File: src/rtl/neopix_pkg.sv
// Shared definitions for the NeoPixel pattern generator: mode encoding and
// the GRB pixel word layout.
package neopix_pkg;

  typedef enum logic [1:0] {
    MODE_RAMP  = 2'd0,
    MODE_CHASE = 2'd1,
    MODE_FILL  = 2'd2,
    MODE_BLANK = 2'd3
  } mode_e;

  localparam int PIXEL_W = 24;
  localparam int G_OFS   = 16;
  localparam int R_OFS   = 8;
  localparam int B_OFS   = 0;

endpackage

File: src/rtl/neopix_frame_timer.sv
// Free-running frame period counter: counts 0..FRAME_DIV-1 and asserts tick
// combinationally during the terminal count.
module neopix_frame_timer #(
  parameter int FRAME_DIV = 524288
) (
  input  logic clk_i,
  input  logic rst_i,
  output logic tick_o
);

  localparam int CW = (FRAME_DIV > 1) ? $clog2(FRAME_DIV) : 1;
  localparam logic [CW-1:0] LAST = CW'(FRAME_DIV - 1);

  logic [CW-1:0] cnt_q;
  logic [CW-1:0] cnt_d;

  assign tick_o = (cnt_q == LAST);

  // Next count: wrap to zero after the terminal count.
  always_comb begin
    cnt_d = tick_o ? '0 : cnt_q + CW'(1);
  end

  // Counter register with synchronous reset.
  always_ff @(posedge clk_i) begin
    if (rst_i) cnt_q <= '0;
    else       cnt_q <= cnt_d;
  end

endmodule

File: src/rtl/neopix_pattern_gen.sv
// NeoPixel animation engine: frame tick pacing, accept handshake against the
// serializer busy flag, pattern state and per-pixel frame rendering.
// Optional feature macro: NEOPIX_BRIGHTNESS_EN adds a global brightness input
// that scales every channel byte before it is registered into data_out.
module neopix_pattern_gen
  import neopix_pkg::*;
#(
  parameter int NUM_PIXELS = 24,
  parameter int FRAME_DIV  = 524288,
  parameter int MAX_LEVEL  = 100
) (
  input  logic                          CLK,
  input  logic                          RST,
  input  logic                          enable,
  input  logic [1:0]                    mode,
`ifdef NEOPIX_BRIGHTNESS_EN
  input  logic [7:0]                    brightness,
`endif
  input  logic                          tx_busy,
  output logic                          start_tx,
  output logic [PIXEL_W*NUM_PIXELS-1:0] data_out,
  output logic                          overrun
);

  // pos needs one value beyond the last pixel for the FILL blank frame.
  localparam int PW = $clog2(NUM_PIXELS + 1);
  localparam logic [7:0]    MAX_L    = 8'(MAX_LEVEL);
  localparam logic [PW-1:0] POS_LAST = PW'(NUM_PIXELS - 1);
  localparam logic [PW-1:0] POS_END  = PW'(NUM_PIXELS);

`ifdef NEOPIX_BRIGHTNESS_EN
  function automatic logic [7:0] scale_level(input logic [7:0] lvl, input logic [7:0] br);
    logic [15:0] prod;
    prod = 16'(lvl) * 16'(br);
    return prod[15:8];
  endfunction
`endif

  logic tick;
  logic tick_en;
  logic accept;
  logic blackout;

  logic pending_q, pending_d;
  logic overrun_q, overrun_d;
  logic vld_p0_q;
  logic start_tx_q;

  logic [7:0]    r_q, r_d, g_q, g_d, b_q, b_d;
  logic [PW-1:0] pos_q, pos_d;
  logic [1:0]    last_mode_q, last_mode_d;

  logic [PIXEL_W*NUM_PIXELS-1:0] frame_d;
  logic [PIXEL_W*NUM_PIXELS-1:0] data_q;

  neopix_frame_timer #(
    .FRAME_DIV(FRAME_DIV)
  ) u_timer (
    .clk_i (CLK),
    .rst_i (RST),
    .tick_o(tick)
  );

  assign tick_en = tick & enable;
  // The two cycles after an accept are the data/pulse pipeline; holding off
  // there guarantees one start_tx per accepted frame.
  assign blackout = vld_p0_q | start_tx_q;
  assign accept   = enable & ~tx_busy & ~blackout & (pending_q | tick);

  // Pending/overrun bookkeeping: ticks coalesce while a frame waits.
  always_comb begin
    pending_d = pending_q;
    overrun_d = overrun_q;
    if (tick_en && pending_q) overrun_d = 1'b1;
    if (accept)       pending_d = 1'b0;
    else if (tick_en) pending_d = 1'b1;
  end

  // Animation state step on accept; a mode change restarts from zero.
  always_comb begin
    r_d         = r_q;
    g_d         = g_q;
    b_d         = b_q;
    pos_d       = pos_q;
    last_mode_d = last_mode_q;
    if (accept) begin
      last_mode_d = mode;
      if (mode != last_mode_q) begin
        r_d   = '0;
        g_d   = '0;
        b_d   = '0;
        pos_d = '0;
      end else begin
        case (mode)
          MODE_RAMP: begin
            if (r_q < MAX_L)      r_d = r_q + 8'd1;
            else if (g_q < MAX_L) g_d = g_q + 8'd1;
            else if (b_q < MAX_L) b_d = b_q + 8'd1;
            else begin
              r_d = '0;
              g_d = '0;
              b_d = '0;
            end
          end
          MODE_CHASE: pos_d = (pos_q >= POS_LAST) ? '0 : pos_q + PW'(1);
          MODE_FILL:  pos_d = (pos_q >= POS_END)  ? '0 : pos_q + PW'(1);
          default: ;
        endcase
      end
    end
  end

  for (genvar i = 0; i < NUM_PIXELS; i++) begin : g_pix
    localparam int PH = i % 3;
    localparam logic [PW-1:0] IDX = PW'(i);
    logic [7:0] g_c, r_c, b_c;
    logic [PIXEL_W-1:0] pix;

    // Channel levels for this pixel from the post-step state.
    always_comb begin
      g_c = '0;
      r_c = '0;
      b_c = '0;
      case (mode)
        MODE_RAMP: begin
          if (PH == 0)      r_c = r_d;
          else if (PH == 1) g_c = g_d;
          else              b_c = b_d;
        end
        MODE_CHASE: begin
          if (pos_d == IDX) begin
            g_c = MAX_L;
            r_c = MAX_L;
            b_c = MAX_L;
          end
        end
        MODE_FILL: begin
          if ((IDX <= pos_d) && (pos_d < POS_END)) begin
            if (PH == 0)      r_c = MAX_L;
            else if (PH == 1) g_c = MAX_L;
            else              b_c = MAX_L;
          end
        end
        default: ;
      endcase
    end

    // Pack the GRB word, optionally scaled by the global brightness.
    always_comb begin
      pix = '0;
`ifdef NEOPIX_BRIGHTNESS_EN
      pix[G_OFS +: 8] = scale_level(g_c, brightness);
      pix[R_OFS +: 8] = scale_level(r_c, brightness);
      pix[B_OFS +: 8] = scale_level(b_c, brightness);
`else
      pix[G_OFS +: 8] = g_c;
      pix[R_OFS +: 8] = r_c;
      pix[B_OFS +: 8] = b_c;
`endif
    end

    assign frame_d[(NUM_PIXELS-i)*PIXEL_W-1 -: PIXEL_W] = pix;
  end

  // State, frame register and the two-stage start pulse pipeline.
  always_ff @(posedge CLK) begin
    if (RST) begin
      pending_q   <= 1'b0;
      overrun_q   <= 1'b0;
      vld_p0_q    <= 1'b0;
      start_tx_q  <= 1'b0;
      r_q         <= '0;
      g_q         <= '0;
      b_q         <= '0;
      pos_q       <= '0;
      last_mode_q <= '0;
      data_q      <= '0;
    end else begin
      pending_q   <= pending_d;
      overrun_q   <= overrun_d;
      vld_p0_q    <= accept;
      start_tx_q  <= vld_p0_q;
      r_q         <= r_d;
      g_q         <= g_d;
      b_q         <= b_d;
      pos_q       <= pos_d;
      last_mode_q <= last_mode_d;
      if (accept) data_q <= frame_d;
    end
  end

  assign start_tx = start_tx_q;
  assign data_out = data_q;
  assign overrun  = overrun_q;

endmodule
File: config.mk
export PLATFORM = ihp-sg13g2
export DESIGN_NAME = neopix_pattern_gen
export DESIGN_NICKNAME = d
export VERILOG_FILES = /design/src/rtl/neopix_pkg.sv /design/src/rtl/neopix_frame_timer.sv /design/src/rtl/neopix_pattern_gen.sv
export SDC_FILE = /design/constraint.sdc
export NUM_CORES = 1
export LEC_CHECK = 0
export ABC_AREA = 1
export BUFFER_PORTS_ARGS = -buffer_cell sg13g2_buf_2
export CORE_ASPECT_RATIO = 1.25
export CORE_MARGIN = 24
export CORE_UTILIZATION = 47
export CTS_CLUSTER_DIAMETER = 80
export CTS_CLUSTER_SIZE = 6
export DETAILED_ROUTE_END_ITERATION = 10
export PLACE_DENSITY = 0.78
export SLEW_MARGIN = 20
export SYNTH_ARGS = -nofsm -noshare
export SYNTH_HDL_FRONTEND = slang
export SYNTH_SLANG_ARGS = --single-unit
File: constraint.sdc
create_clock -name CLK -period 7.7 [get_ports CLK]
set_input_delay 0.77 -clock CLK [delete_from_list [all_inputs] [get_ports CLK]]
set_output_delay 0.77 -clock CLK [all_outputs]
set_load 0.005 [all_outputs]
Word level (Yosys, flattened, before mapping). Cells that the tools add are included.

Register bits: 630. Input port bits: 6.

Add/sub/neg operators: 5. Magnitude comparators: 29. Equality and inequality tests: 27. Mux-type cells: 119. Bitwise gates (word level): 8. Reduce and logical (&&, ||, !) cells: 28.

Operator list (count): $pmux 8 s3 (24); $mux 7 (72); $mux 8 (18); $eq 5x4->1 const B (8); $eq 5x5->1 const B (8); $le 4x5->1 const A (8); $le 5x5->1 const A (8); $add 8x1->8 const B (3); $logic_and 1x1->1 (24); $lt 8x7->1 const B (3); $eq 5x3->1 const B (4); $le 3x5->1 const A (4); $mux 5 (4); $add 19x1->19 const B (1); $eq 19x19->1 const B (1); $eq 5x2->1 const B (2); $ge 5x5->1 const B (2); $le 2x5->1 const A (2); $pmux 5 s2 (1); $add 5x1->5 const B (1); $eq 5x1->1 const B (1); $le 1x5->1 const A (1); $logic_not 5->1 (1); $lt 5x5->1 const B (1); other kinds (8) (14).

Logic depth before layout (Yosys ltp). Gate-level depths: netlist of run 1.

Depth in word-level cells: 9. Gate-level depth with buffers: 22. Depth with buffers taken out: 21.

By module. A second synthesis of run 1 with hierarchy kept.

Cells, all modules: 1441. Area total of the unflattened synthesis: 18207.2 µm².

Modules (own cells, without submodules): neopix_pattern_gen (instances 1, cells an instance 1346, area each 16543.4 µm²); neopix_frame_timer (instances 1, cells an instance 95, area each 1663.8 µm²).

Worst setup path after synthesis of run 1. Ideal clock, no wire load.

Kind: input-to-reg. From: input mode[0]. To: register data_q[566], in the netlist data_out[566]. Setup time: 0.126 ns. Arrival time: 2.428 ns. Slack: 5.146 ns. Stages on the path: 19. Cell sequence: buf_1 -> nor2_1 -> inv_1 -> nor3_1 -> and2_1 -> inv_1 -> nor2_1 -> inv_1 -> nor2_1 -> inv_1 -> nor2_1 -> nand2_1 -> a21oi_1 -> o21ai_1 -> nand3_1 -> buf_1 -> inv_1 -> nor3_1 -> o21ai_1.

Cells in the longest elaborated chain, start to end: 7. Elaborated cells between the ends (all ways): 15.

Ends and longest elaborated chain: start, declared (RTL line neopix_pattern_gen.sv:15) `input logic [1:0] mode,`; $eq 2x2->1 or $eq 2x1->1 (tied branches) (RTL line neopix_pattern_gen.sv:94, neopix_pattern_gen.sv:124); $pmux 5 s2 (RTL line neopix_pattern_gen.sv:94) `case (mode)`; $mux 5 (RTL line neopix_pattern_gen.sv:88) `if (mode != last_mode_q) begin`; $mux 5 (RTL line neopix_pattern_gen.sv:86) `if (accept) begin`; $lt 5x5->1 or $logic_not 5->1 (tied branches) (RTL line neopix_pattern_gen.sv:138, neopix_pattern_gen.sv:131); $mux 7, on equally long branches (RTL line neopix_pattern_gen.sv:138, neopix_pattern_gen.sv:131); $pmux 8 s3 * (RTL line neopix_pattern_gen.sv:124) `case (mode)`; end signal, assigned (RTL line neopix_pattern_gen.sv:188) `if (accept) data_q <= frame_d;`; end, declared (RTL line neopix_pattern_gen.sv:54) `logic [PIXEL_W*NUM_PIXELS-1:0] data_q;`.

Mark *: on every way between the ends. The rest lies on a longest branch, timed or not. A chain may end at the register's enable or synchronous reset.

Worst setup path in the final report of run 1.
From: register u_timer.cnt_q[0]. To: register data_q[38], in the netlist data_out[38].

Cells in the longest elaborated chain, start to end: 7.

Ends and longest elaborated chain: start, declared (RTL line neopix_frame_timer.sv:14) `logic [CW-1:0] cnt_q;`; start signal, assigned (RTL line neopix_frame_timer.sv:27) `else cnt_q <= cnt_d;`; $eq 19x19->1 * (RTL line neopix_frame_timer.sv:17) `assign tick_o = (cnt_q == LAST);`; $or 1x1->1 * (RTL line neopix_pattern_gen.sv:68) `assign accept = enable & ~tx_busy & ~blackout & (pending_q | tick);`; $and 1x1->1 * (RTL line neopix_pattern_gen.sv:68); $mux 5 (RTL line neopix_pattern_gen.sv:86); $eq 5x5->1 (RTL line neopix_pattern_gen.sv:131) `if (pos_d == IDX) begin`; $mux 7 (RTL line neopix_pattern_gen.sv:131); $mux 7 (RTL line neopix_pattern_gen.sv:124).

Marked as above.

==> results of run 1 <==
==> worst register-to-register path: cells and delay by family (launching register included) <==
kind / cells / stage delay [ns]
simple gates: 13 / 1.97
buf+inv: 5 / 0.92
flops: 1 / 0.19
compound gates: 1 / 0.05
==> power groups by stage <==
stage / logic (mW) / clock network [mW] / registers, mW
final: 0.0519 / 0.898 / 1.16
after global routing: 0.0600 / 0.949 / 1.16
after CTS: 0.0393 / 0.907 / 1.16
after global placement: 0.0389 / 0 / 1.17
after floorplan: 0.0553 / 0 / 1.17
after detailed placement: 0.0392 / 0 / 1.17
==> metal layers <==
metal   up-vias  track usage (%)  share of wire, %
Metal3      259             17.1                45
Metal2     3854             26.0                51
Metal1     4498                -                 -
Metal5        -                0             0.052
Metal4        4            0.344               3.5
==> final cells by class <==
class / instances / area share (%)
multi-input combinational: 644 / 24.4
clock inverter: 5 / 0.122
tie: 405 / 13.2
clock buffer: 49 / 6.76
sequential: 165 / 36.3
inverter: 139 / 3.42
timing repair buffer: 400 / 15.8
==> stage by stage <==
step / setup slack (ns) / cell area (µm²) / hold WS, ns
2_1_floorplan: 5.15 / 20900 / 0.258
3_3_place_gp: 4.56 / 20700 / 0.268
3_5_place_dp: 4.49 / 20700 / 0.270
4_1_cts: 4.46 / 22300 / 0.278
5_1_grt: 4.06 / 22300 / 0.297
6_report: 4.45 / 22300 / 0.275
==> kinds of logic (layout without fill, tap and decap cells) <==
family | count (synthesis) | in the layout | synth area share (%)
other | 2 | 405 | 0.0810
AND/OR/NAND/NOR | 490 | 490 | 22.2
buffers and inverters | 639 | 593 | 24.6
AO/OA/AOI/OAI | 151 | 151 | 7.75
XOR/XNOR | 3 | 3 | 0.243
flip-flops | 165 | 165 | 45.1
==> flip-flops by register name (all words and copies together) (netlist names) <==
register / flops
pos_q: 5
r_q: 8
u_timer.cnt_q: 19
data_out: 111
start_tx: 1
last_mode_q: 2
overrun: 1
g_q: 8
vld_p0_q: 1
b_q: 8
pending_q: 1
==> final timing paths <==
kind,start,end,slack (ns),cells after the start
max,u_timer.cnt_q[0],data_out[38],4.45,19
min,u_timer.cnt_q[0],u_timer.cnt_q[0],0.27,1
max reg2reg,u_timer.cnt_q[0],data_out[38],4.45,19
min reg2reg,u_timer.cnt_q[0],u_timer.cnt_q[0],0.27,1
==> synthesized netlist by cell type (all sizes together) <==
library cell / number / area, µm²
nor2b: 13 / 129
tiehi: 1 / 7.26
dfrbpq: 165 / 8080
nor3: 44 / 435
a21o: 4 / 50.8
inv: 139 / 760
xnor2: 3 / 43.5
nor4: 2 / 21.8
and2: 3 / 27.2
tielo: 1 / 7.26
and4: 1 / 14.5
nand2b: 19 / 178
nor2: 88 / 664
and3: 6 / 76.2
nand3b: 1 / 12.7
nand3: 63 / 572
nand2: 245 / 1800
a21oi: 44 / 405
buf: 500 / 3650
nand4: 5 / 54.4
o21ai: 103 / 934
==> impl_metrics.toml, run 1 <==
[status]
status = "finished with violations"
violations = "max-fanout violations"

[clocking]
numCtsBuffers = 49
cts_tree = "done"
cts-htree-levels = 5
cts_setup_buffers = 0
clock_path_buffers = 3
clk-insertion-delay-late_ns = 0.37
cts.sinks = 165
root_buffer = "buf_8"
cts_hold_buf = 0
clk_pin_slew_ns = 0.03
cts_resized = 0

[power_and_ir_drop]
finalPower_mw = 2.11
power.share.sequential_pct = 55.0
pwr-share-comb_pct = 2.5
p_per_area_nw_per_um2 = 94.9
p_switching_mw = 0.327
swShare_pct = 15.5
p_clk_share_pct = 42.5
power.leakage_nw = 1080
internal_power_mw = 1.78
max-vdd-ir-drop_uv = 4800

[timing]
setup_viol = 0
hold_viol_final = 0
fmax_mhz = 308
skew_ns = 0.00430
fin_crit_sh_pct = 42.2
tightest_slew_ns = 0.512
drv_fanout = 1
fin_crit_ns = 3.25
drv_slew = 0
relSlewSlack_pct = 79.6
grt_setup_unrepaired = "false"
fin_tns_setup_ns = 0

[critical_path]
crit_buf_inv = 5
crit_chain = "nand2_2 > nor3_2 > nand4_1 > nor3_2 > nand3_1 > nor3_2 > nand3_1 > nor3_2 > nand3_1 > nand2_2 > nand2_2 > buf_1 > nor2_1 > buf_1 > buf_1 > buf_1 > buf_1 > nand3_1 > o21ai_1"
worstSetupPathType = "reg2reg"
crit_slowest_cell = "nor2_1"
cp.required_ns = 7.94
cp_max_fo = 8
critPathTopFamily = "simple AND/OR/NAND/NOR gates"
critPathCaptureType = "flop"
cp.arrival_ns = 3.49
worst_setup_path_start_kind = "flop"
max_stage_delay_ns = 0.32
critical_path.most_common_cell = "buf_1"

[layout]
final_cell_mix = "buf_2, tielo, nand2_1, dfrbpq_1, tiehi"
multi_input_area_um2 = 5420
diodes = 0
fillers = 2066
layout_commonest_cell = "buf_2"
drive_above_1_share_pct = 23.1
area_growth_pct = 24.2
post-route-util_pct = 59.3
seqCellArea_um2 = 8080
finalNonFillerCells = 1807
finalNetCount = 1810

[yosys]
post_synth.cell_area_avg_um2 = 12.4
ys_types = 30
yosysWarnings = 1
netlist_instances = 1450
synth_area_um2 = 17900
ys_seq_elements = 165
ys_seq_area_share_pct = 45.1

[route]
metal3_length_um = 22700
first_pass_iters = 4
post_drt_via_cell_ratio = 4.77
drtIter0Drc = 455
wirelength_um = 50300
drt-metal2-wl_um = 25800
post-route-drc-count = 0
via_count = 8615
ant_nets = 0
wl_metal4_um = 1760
detail_route.wl_per_cell_um = 27.8

[min_path]
hold_class = "reg2reg"

[placed_design]
hpwl_um = 43100
placed_cells = 1753
io_buffers = 343
place_congestion = 0.627

[floorplan]
initial_core_util_pct = 47.8
taps = 0
die_w_um = 223
num_io_pins = 584
dieArea_um2 = 59300
rows = 57
core_um2 = 37500
die_y_um = 266

[grt]
track_usage_pct = 10.6
antenna_found_initial = 0
grt_pass1_wl_um = 68900
grt_pass1_vias = 8637
grt_max_degree = 17
grt_remaining_overflow = 0

[flow_run]
maxCapViolCount = 0
No activity file was read; power rests on OpenSTA's default activity.
==> inputs of run 2 (changes only) <==
--- a/config.mk
+++ b/config.mk
@@ -5,7 +5,7 @@
 export SDC_FILE = /design/constraint.sdc
 export NUM_CORES = 1
 export LEC_CHECK = 0
-export ABC_AREA = 1
+export ABC_AREA = 0
 export BUFFER_PORTS_ARGS = -buffer_cell sg13g2_buf_2
 export CORE_ASPECT_RATIO = 1.25
 export CORE_MARGIN = 24
@@ -13,7 +13,7 @@
 export CTS_CLUSTER_DIAMETER = 80
 export CTS_CLUSTER_SIZE = 6
 export DETAILED_ROUTE_END_ITERATION = 10
-export PLACE_DENSITY = 0.78
+export PLACE_DENSITY = 0.77
 export SLEW_MARGIN = 20
 export SYNTH_ARGS = -nofsm -noshare
 export SYNTH_HDL_FRONTEND = slang
==> constraint.sdc (replaced) <==
create_clock -name CLK -period 3.25 [get_ports CLK]
set_input_delay 0.325 -clock CLK [delete_from_list [all_inputs] [get_ports CLK]]
set_output_delay 0.325 -clock CLK [all_outputs]
set_load 0.005 [all_outputs]
==> impl_metrics.toml, run 2 <==
[status]
status = "finished with violations"
violations = "max-fanout violations"

[floorplan]
die_w_um = 227
rows = 58
core_um2 = 39300
dieArea_um2 = 61900
num_io_pins = 584
taps = 0
initial_core_util_pct = 48.2
die_y_um = 272

[yosys]
yosysMostFrequentCell = "buf_1"
ys_seq_area_share_pct = 42.7
synth_commonest_cells = "buf_1, dfrbpq_1, o21ai_1, a21oi_1, nand2_1"
post_synth.cell_area_avg_um2 = 13.5
yosys.area.top_type = "dfrbpq_1"
synth_area_um2 = 18900
ys_types = 42
netlist_instances = 1398
synth_top_area_share_pct = 42.7
yosysWarnings = 1
synthFlopType = "dfrbpq_1"
ys_seq_elements = 165
netlist_top_cells_area = "dfrbpq_1, buf_1, o21ai_1"

[clocking]
clk_pin_slew_ns = 0.03
cts_setup_buffers = 0
cts.sinks = 165
numCtsBuffers = 49
cts_resized = 0
cts_tree = "done"
cts-htree-levels = 5
cts_hold_buf = 0
clock_path_buffers = 3
clk-insertion-delay-late_ns = 0.38
root_buffer = "buf_8"

[grt]
grt_pass1_vias = 8927
antenna_found_initial = 0
grt_remaining_overflow = 0
grt_pass1_wl_um = 73700
track_usage_pct = 10.7
grt_max_degree = 17

[timing]
fin_crit_sh_pct = 71.2
fmax_mhz = 432
tightest_slew_ns = 0.578
holdWs_ns = 0.138
skew_ns = 0.0122
drv_slew = 0
relSlewSlack_pct = 76.9
fin_crit_ns = 2.31
grt_setup_unrepaired = "false"
drv_fanout = 1
setup_viol = 0
hold_viol_final = 0
fin_tns_setup_ns = 0

[route]
wl_metal4_um = 2030
ant_nets = 0
post-route-drc-count = 0
first_pass_iters = 5
via_count = 9017
post_drt_via_cell_ratio = 5.18
detail_route.wl_per_cell_um = 30.7
metal3_length_um = 25100
highest-signal-layer = "Metal5"
wirelength_um = 53500
drt-metal2-wl_um = 26300
drtIter0Drc = 565

[critical_path]
cp_max_fo = 8
worstSetupPathType = "reg2reg"
cp.required_ns = 3.48
max_stage_delay_ns = 0.37
critical_path.most_common_cell = "buf_1"
worst_setup_path_start_kind = "flop"
ff2ff_path_depth = 10
crit_chain = "and4_1 > and2_2 > and4_2 > buf_1 > o21ai_1 > nand2_1 > buf_1 > nor3_2 > a221oi_1 > a21oi_1"
critPathCaptureType = "flop"
crit_slowest_cell = "a221oi_1"
cp.arrival_ns = 2.55

[layout]
drive_above_1_share_pct = 23.7
finalNetCount = 1745
post-route-util_pct = 58.0
largest_reg_flops = 111
layout_commonest_cell = "buf_2"
final_cell_mix = "buf_2, tielo, dfrbpq_1, tiehi, o21ai_1"
diodes = 0
area_growth_pct = 20.3

[flow_run]
maxCapViolCount = 0

[min_path]
min_path_cells = 2
hold_class = "in2reg"

[placed_design]
io_buffers = 343
hpwl_um = 45800
place_congestion = 0.691

[power_and_ir_drop]
p_per_area_nw_per_um2 = 221
finalPower_mw = 5.03
power.leakage_nw = 1150
max-vdd-ir-drop_uv = 4570
==> run 2: cell types whose count changed after synthesis, sizes merged, moves of 28 or more <==
cell and change:
a21o +29, inv -114, nand3 -28, a21oi +63
nand2 -150, buf +42
==> run 2: layer usage <==
layer	global-route usage, %	vias up
Metal1	-	4582
Metal2	25.7	4135
Metal3	17.6	295
Metal4	0.498	5
Metal5	0	-
==> run 2: report_power, final <==
group	internal, mW	switching [mW]
registers	2.76	0.00309
clock network	1.46	0.659
logic	0.0191	0.126
==> run 2: worst paths after layout <==
path / start / slack, ns / to
worst max-delay path: u_timer.cnt_q[0] / 0.94 / data_out[478]
worst min register to register: vld_p0_q / 0.27 / start_tx
worst min-delay path: RST / 0.14 / r_q[6]
worst max register to register: u_timer.cnt_q[0] / 0.94 / data_out[478]
==> run 2: logic make-up after synthesis <==
family,Yosys count,share of synthesized area [%]
compound gates,290,15.2
buf+inv,568,23.8
simple gates,340,15.6
other cells,2,0.0767
mux,3,0.288
xor+xnor,30,2.30
flops,165,42.7
==> run 2: critical path: cells and delay by family (launching register included) <==
kind | cells | cell delay [ns]
AOI/OAI and AO/OA | 3 | 0.68
DFF | 1 | 0.22
buffers and inverters | 2 | 0.36
and+or+nand+nor | 5 | 0.93
==> run 2: final cells by class <==
class	count	area (µm²)
fillers	2196	16500
tie cells	405	2940
clock inverters	5	27.2
repair buffers	430	3740
inverters	25	140
clock buffers	49	1500
flip-flops and latches	165	8080
multi-input cells	663	6320
==> run 2: metrics by stage <==
step	cell area, µm²	setup WS (ns)	instances
6_report	22800	0.936	1742
5_1_grt	22800	0.802	1742
4_1_cts	22800	0.988	1742
3_5_place_dp	21200	0.878	1688
3_3_place_gp	21200	0.917	1688
2_1_floorplan	21800	1.43	1801
==> inputs of run 3 (changes only) <==
==> constraint.sdc (replaced) <==
create_clock -name CLK -period 2.21 [get_ports CLK]
set_input_delay 0.221 -clock CLK [delete_from_list [all_inputs] [get_ports CLK]]
set_output_delay 0.221 -clock CLK [all_outputs]
set_load 0.005 [all_outputs]
==> impl_metrics.toml, run 3 (synthesis results as in run 2) <==
[critical_path]
cp.required_ns = 2.46
critPathCaptureType = "flop"
ff2ff_path_depth = 11
r2r-end = "data_out[290]"
rrSetupSlack_ns = 0.13
worst_setup_path_start_kind = "flop"
reg2reg_from = "u_timer.cnt_q[0]"
worstSetupPathType = "reg2reg"
cp-endpoint = "data_out[290]"
setup.worst_path.start = "u_timer.cnt_q[0]"
cp_max_fo = 7
cp.arrival_ns = 2.32

[route]
detail_route.wl_per_cell_um = 30.7
first_pass_iters = 7
post-route-drc-count = 0
wirelength_um = 54200
drtIter0Drc = 581
via_count = 9311
post_drt_via_cell_ratio = 5.27
ant_nets = 0

[layout]
finalNonFillerCells = 1768
area_growth_pct = 21.6
largest_reg_flops = 111
diodes = 0
drive_above_1_share_pct = 24.5
final_cell_mix = "buf_2, tielo, dfrbpq_1, tiehi, o21ai_1"
finalNetCount = 1771
final_area_um2 = 23000
layout_commonest_cell = "buf_2"

[power_and_ir_drop]
internal_power_mw = 6.23
max-vdd-ir-drop_uv = 9850
power.leakage_nw = 1150
finalPower_mw = 7.41
p_per_area_nw_per_um2 = 322
swShare_pct = 15.9
p_switching_mw = 1.18
p_clk_share_pct = 42.3
power.share.sequential_pct = 54.7
pwr-share-comb_pct = 2.9

[timing]
fmax_mhz = 482
hold_viol_final = 0
tightest_slew_ns = 0.347
relSlewSlack_pct = 86.1
drv_slew = 0
fin_crit_ns = 2.08
setup_viol = 0
skew_ns = 0.0140
fin_tns_setup_ns = 0
fin_crit_sh_pct = 94.0
drv_fanout = 1

[clocking]
clock_path_buffers = 3
numCtsBuffers = 49
cts_tree = "done"
root_buffer = "buf_8"
clk_pin_slew_ns = 0.03
cts_hold_buf = 0
cts-htree-levels = 5
cts.sinks = 165
clk-insertion-delay-late_ns = 0.38

[flow_run]
maxCapViolCount = 0

[placed_design]
placed_cells = 1710
place_congestion = 0.693
io_buffers = 343
hpwl_um = 46100
dpl_cell_area_um2 = 21400

[grt]
track_usage_pct = 10.8
grt_pass1_vias = 9103
grt_pass1_wl_um = 74700
antenna_found_initial = 0
busiest_layer = "Metal2"
grt_max_degree = 17
grt_remaining_overflow = 0
gr-usage-metal3_pct = 17.6
metal2_usage_pct = 26.3
grtUsagemetal4_pct = 0.377

[floorplan]
taps = 0
initial_core_util_pct = 48.2
num_io_pins = 584
core_um2 = 39300
dieArea_um2 = 61900
rows = 58
die_w_um = 227
die_y_um = 272

[status]
violations = "max-fanout violations"
status = "finished with violations"

[min_path]
hold_class = "in2reg"
==> run 3: cell types whose count changed in the layout (fill, tap and decap cells not counted), sizes merged <==
cell / previous run / this run
buf: 479 / 505
==> run 3: per-stage QoR <==
step / setup WS [ns] / utilization [%] / hold WS, ns
global route: -0.0000278 / 58.6 / 0.0596
finish: 0.134 / 58.6 / 0.0819
detailed placement: 0.122 / 54.6 / 0.276
global placement: 0.185 / 54.6 / 0.267
floorplan: 0.389 / - / 0.256
CTS: 0.102 / 58.5 / 0.0596
==> run 3: critical path, cell delays in order, from the launching register on <==
cell      delay (ns)
dfrbpq_1        0.22
and4_1          0.22
and2_2          0.15
nand4_1         0.12
buf_2           0.12
buf_1           0.14
nand3_1         0.13
nand2_1         0.25
buf_1           0.20
nor3_1          0.12
a22oi_1         0.17
a21oi_1         0.11
==> run 3: worst min-delay path by stage <==
stage	start	endpoint	slack, ns	cells past startpoint
6_report	mode[0]	last_mode_q[0]	0.08	3
5_1_grt	mode[0]	last_mode_q[0]	0.06	3
4_1_cts	mode[0]	last_mode_q[0]	0.06	3
3_5_place_dp	overrun	overrun	0.28	2
3_3_place_gp	vld_p0_q	start_tx	0.27	1
2_1_floorplan	vld_p0_q	start_tx	0.26	1
==> run 3: final cells by class <==
class                      count  area [µm²]
sequential                   165        8080
clock inverter                 5        27.2
fill                        2148       16300
multi-input combinational    663        6330
tie                          405        2940
clock buffer                  49        1500
inverter                      25         140
timing repair buffer         456        3980
==> run 3: what timing repair did <==
action	4_1_cts	5_1_grt
setup buffers	0	4
resized for setup	0	3
endpoints found under the setup margin	0	52
==> run 3: power groups by stage <==
| stage | registers (mW) | clock network [mW] | logic, mW |
|---|---|---|---|
| 2_1_floorplan | 4.09 | 0 | 0.227 |
| 3_3_place_gp | 4.09 | 0 | 0.168 |
| 3_5_place_dp | 4.09 | 0 | 0.169 |
| 4_1_cts | 4.06 | 3.16 | 0.170 |
| 5_1_grt | 4.05 | 3.30 | 0.247 |
| 6_report | 4.06 | 3.14 | 0.218 |
==> run 3: metal layers <==
layer,vias up,wire [µm]
Metal5,-,71
Metal3,338,25200
Metal2,4330,26900
Metal1,4630,-
Metal4,13,2060
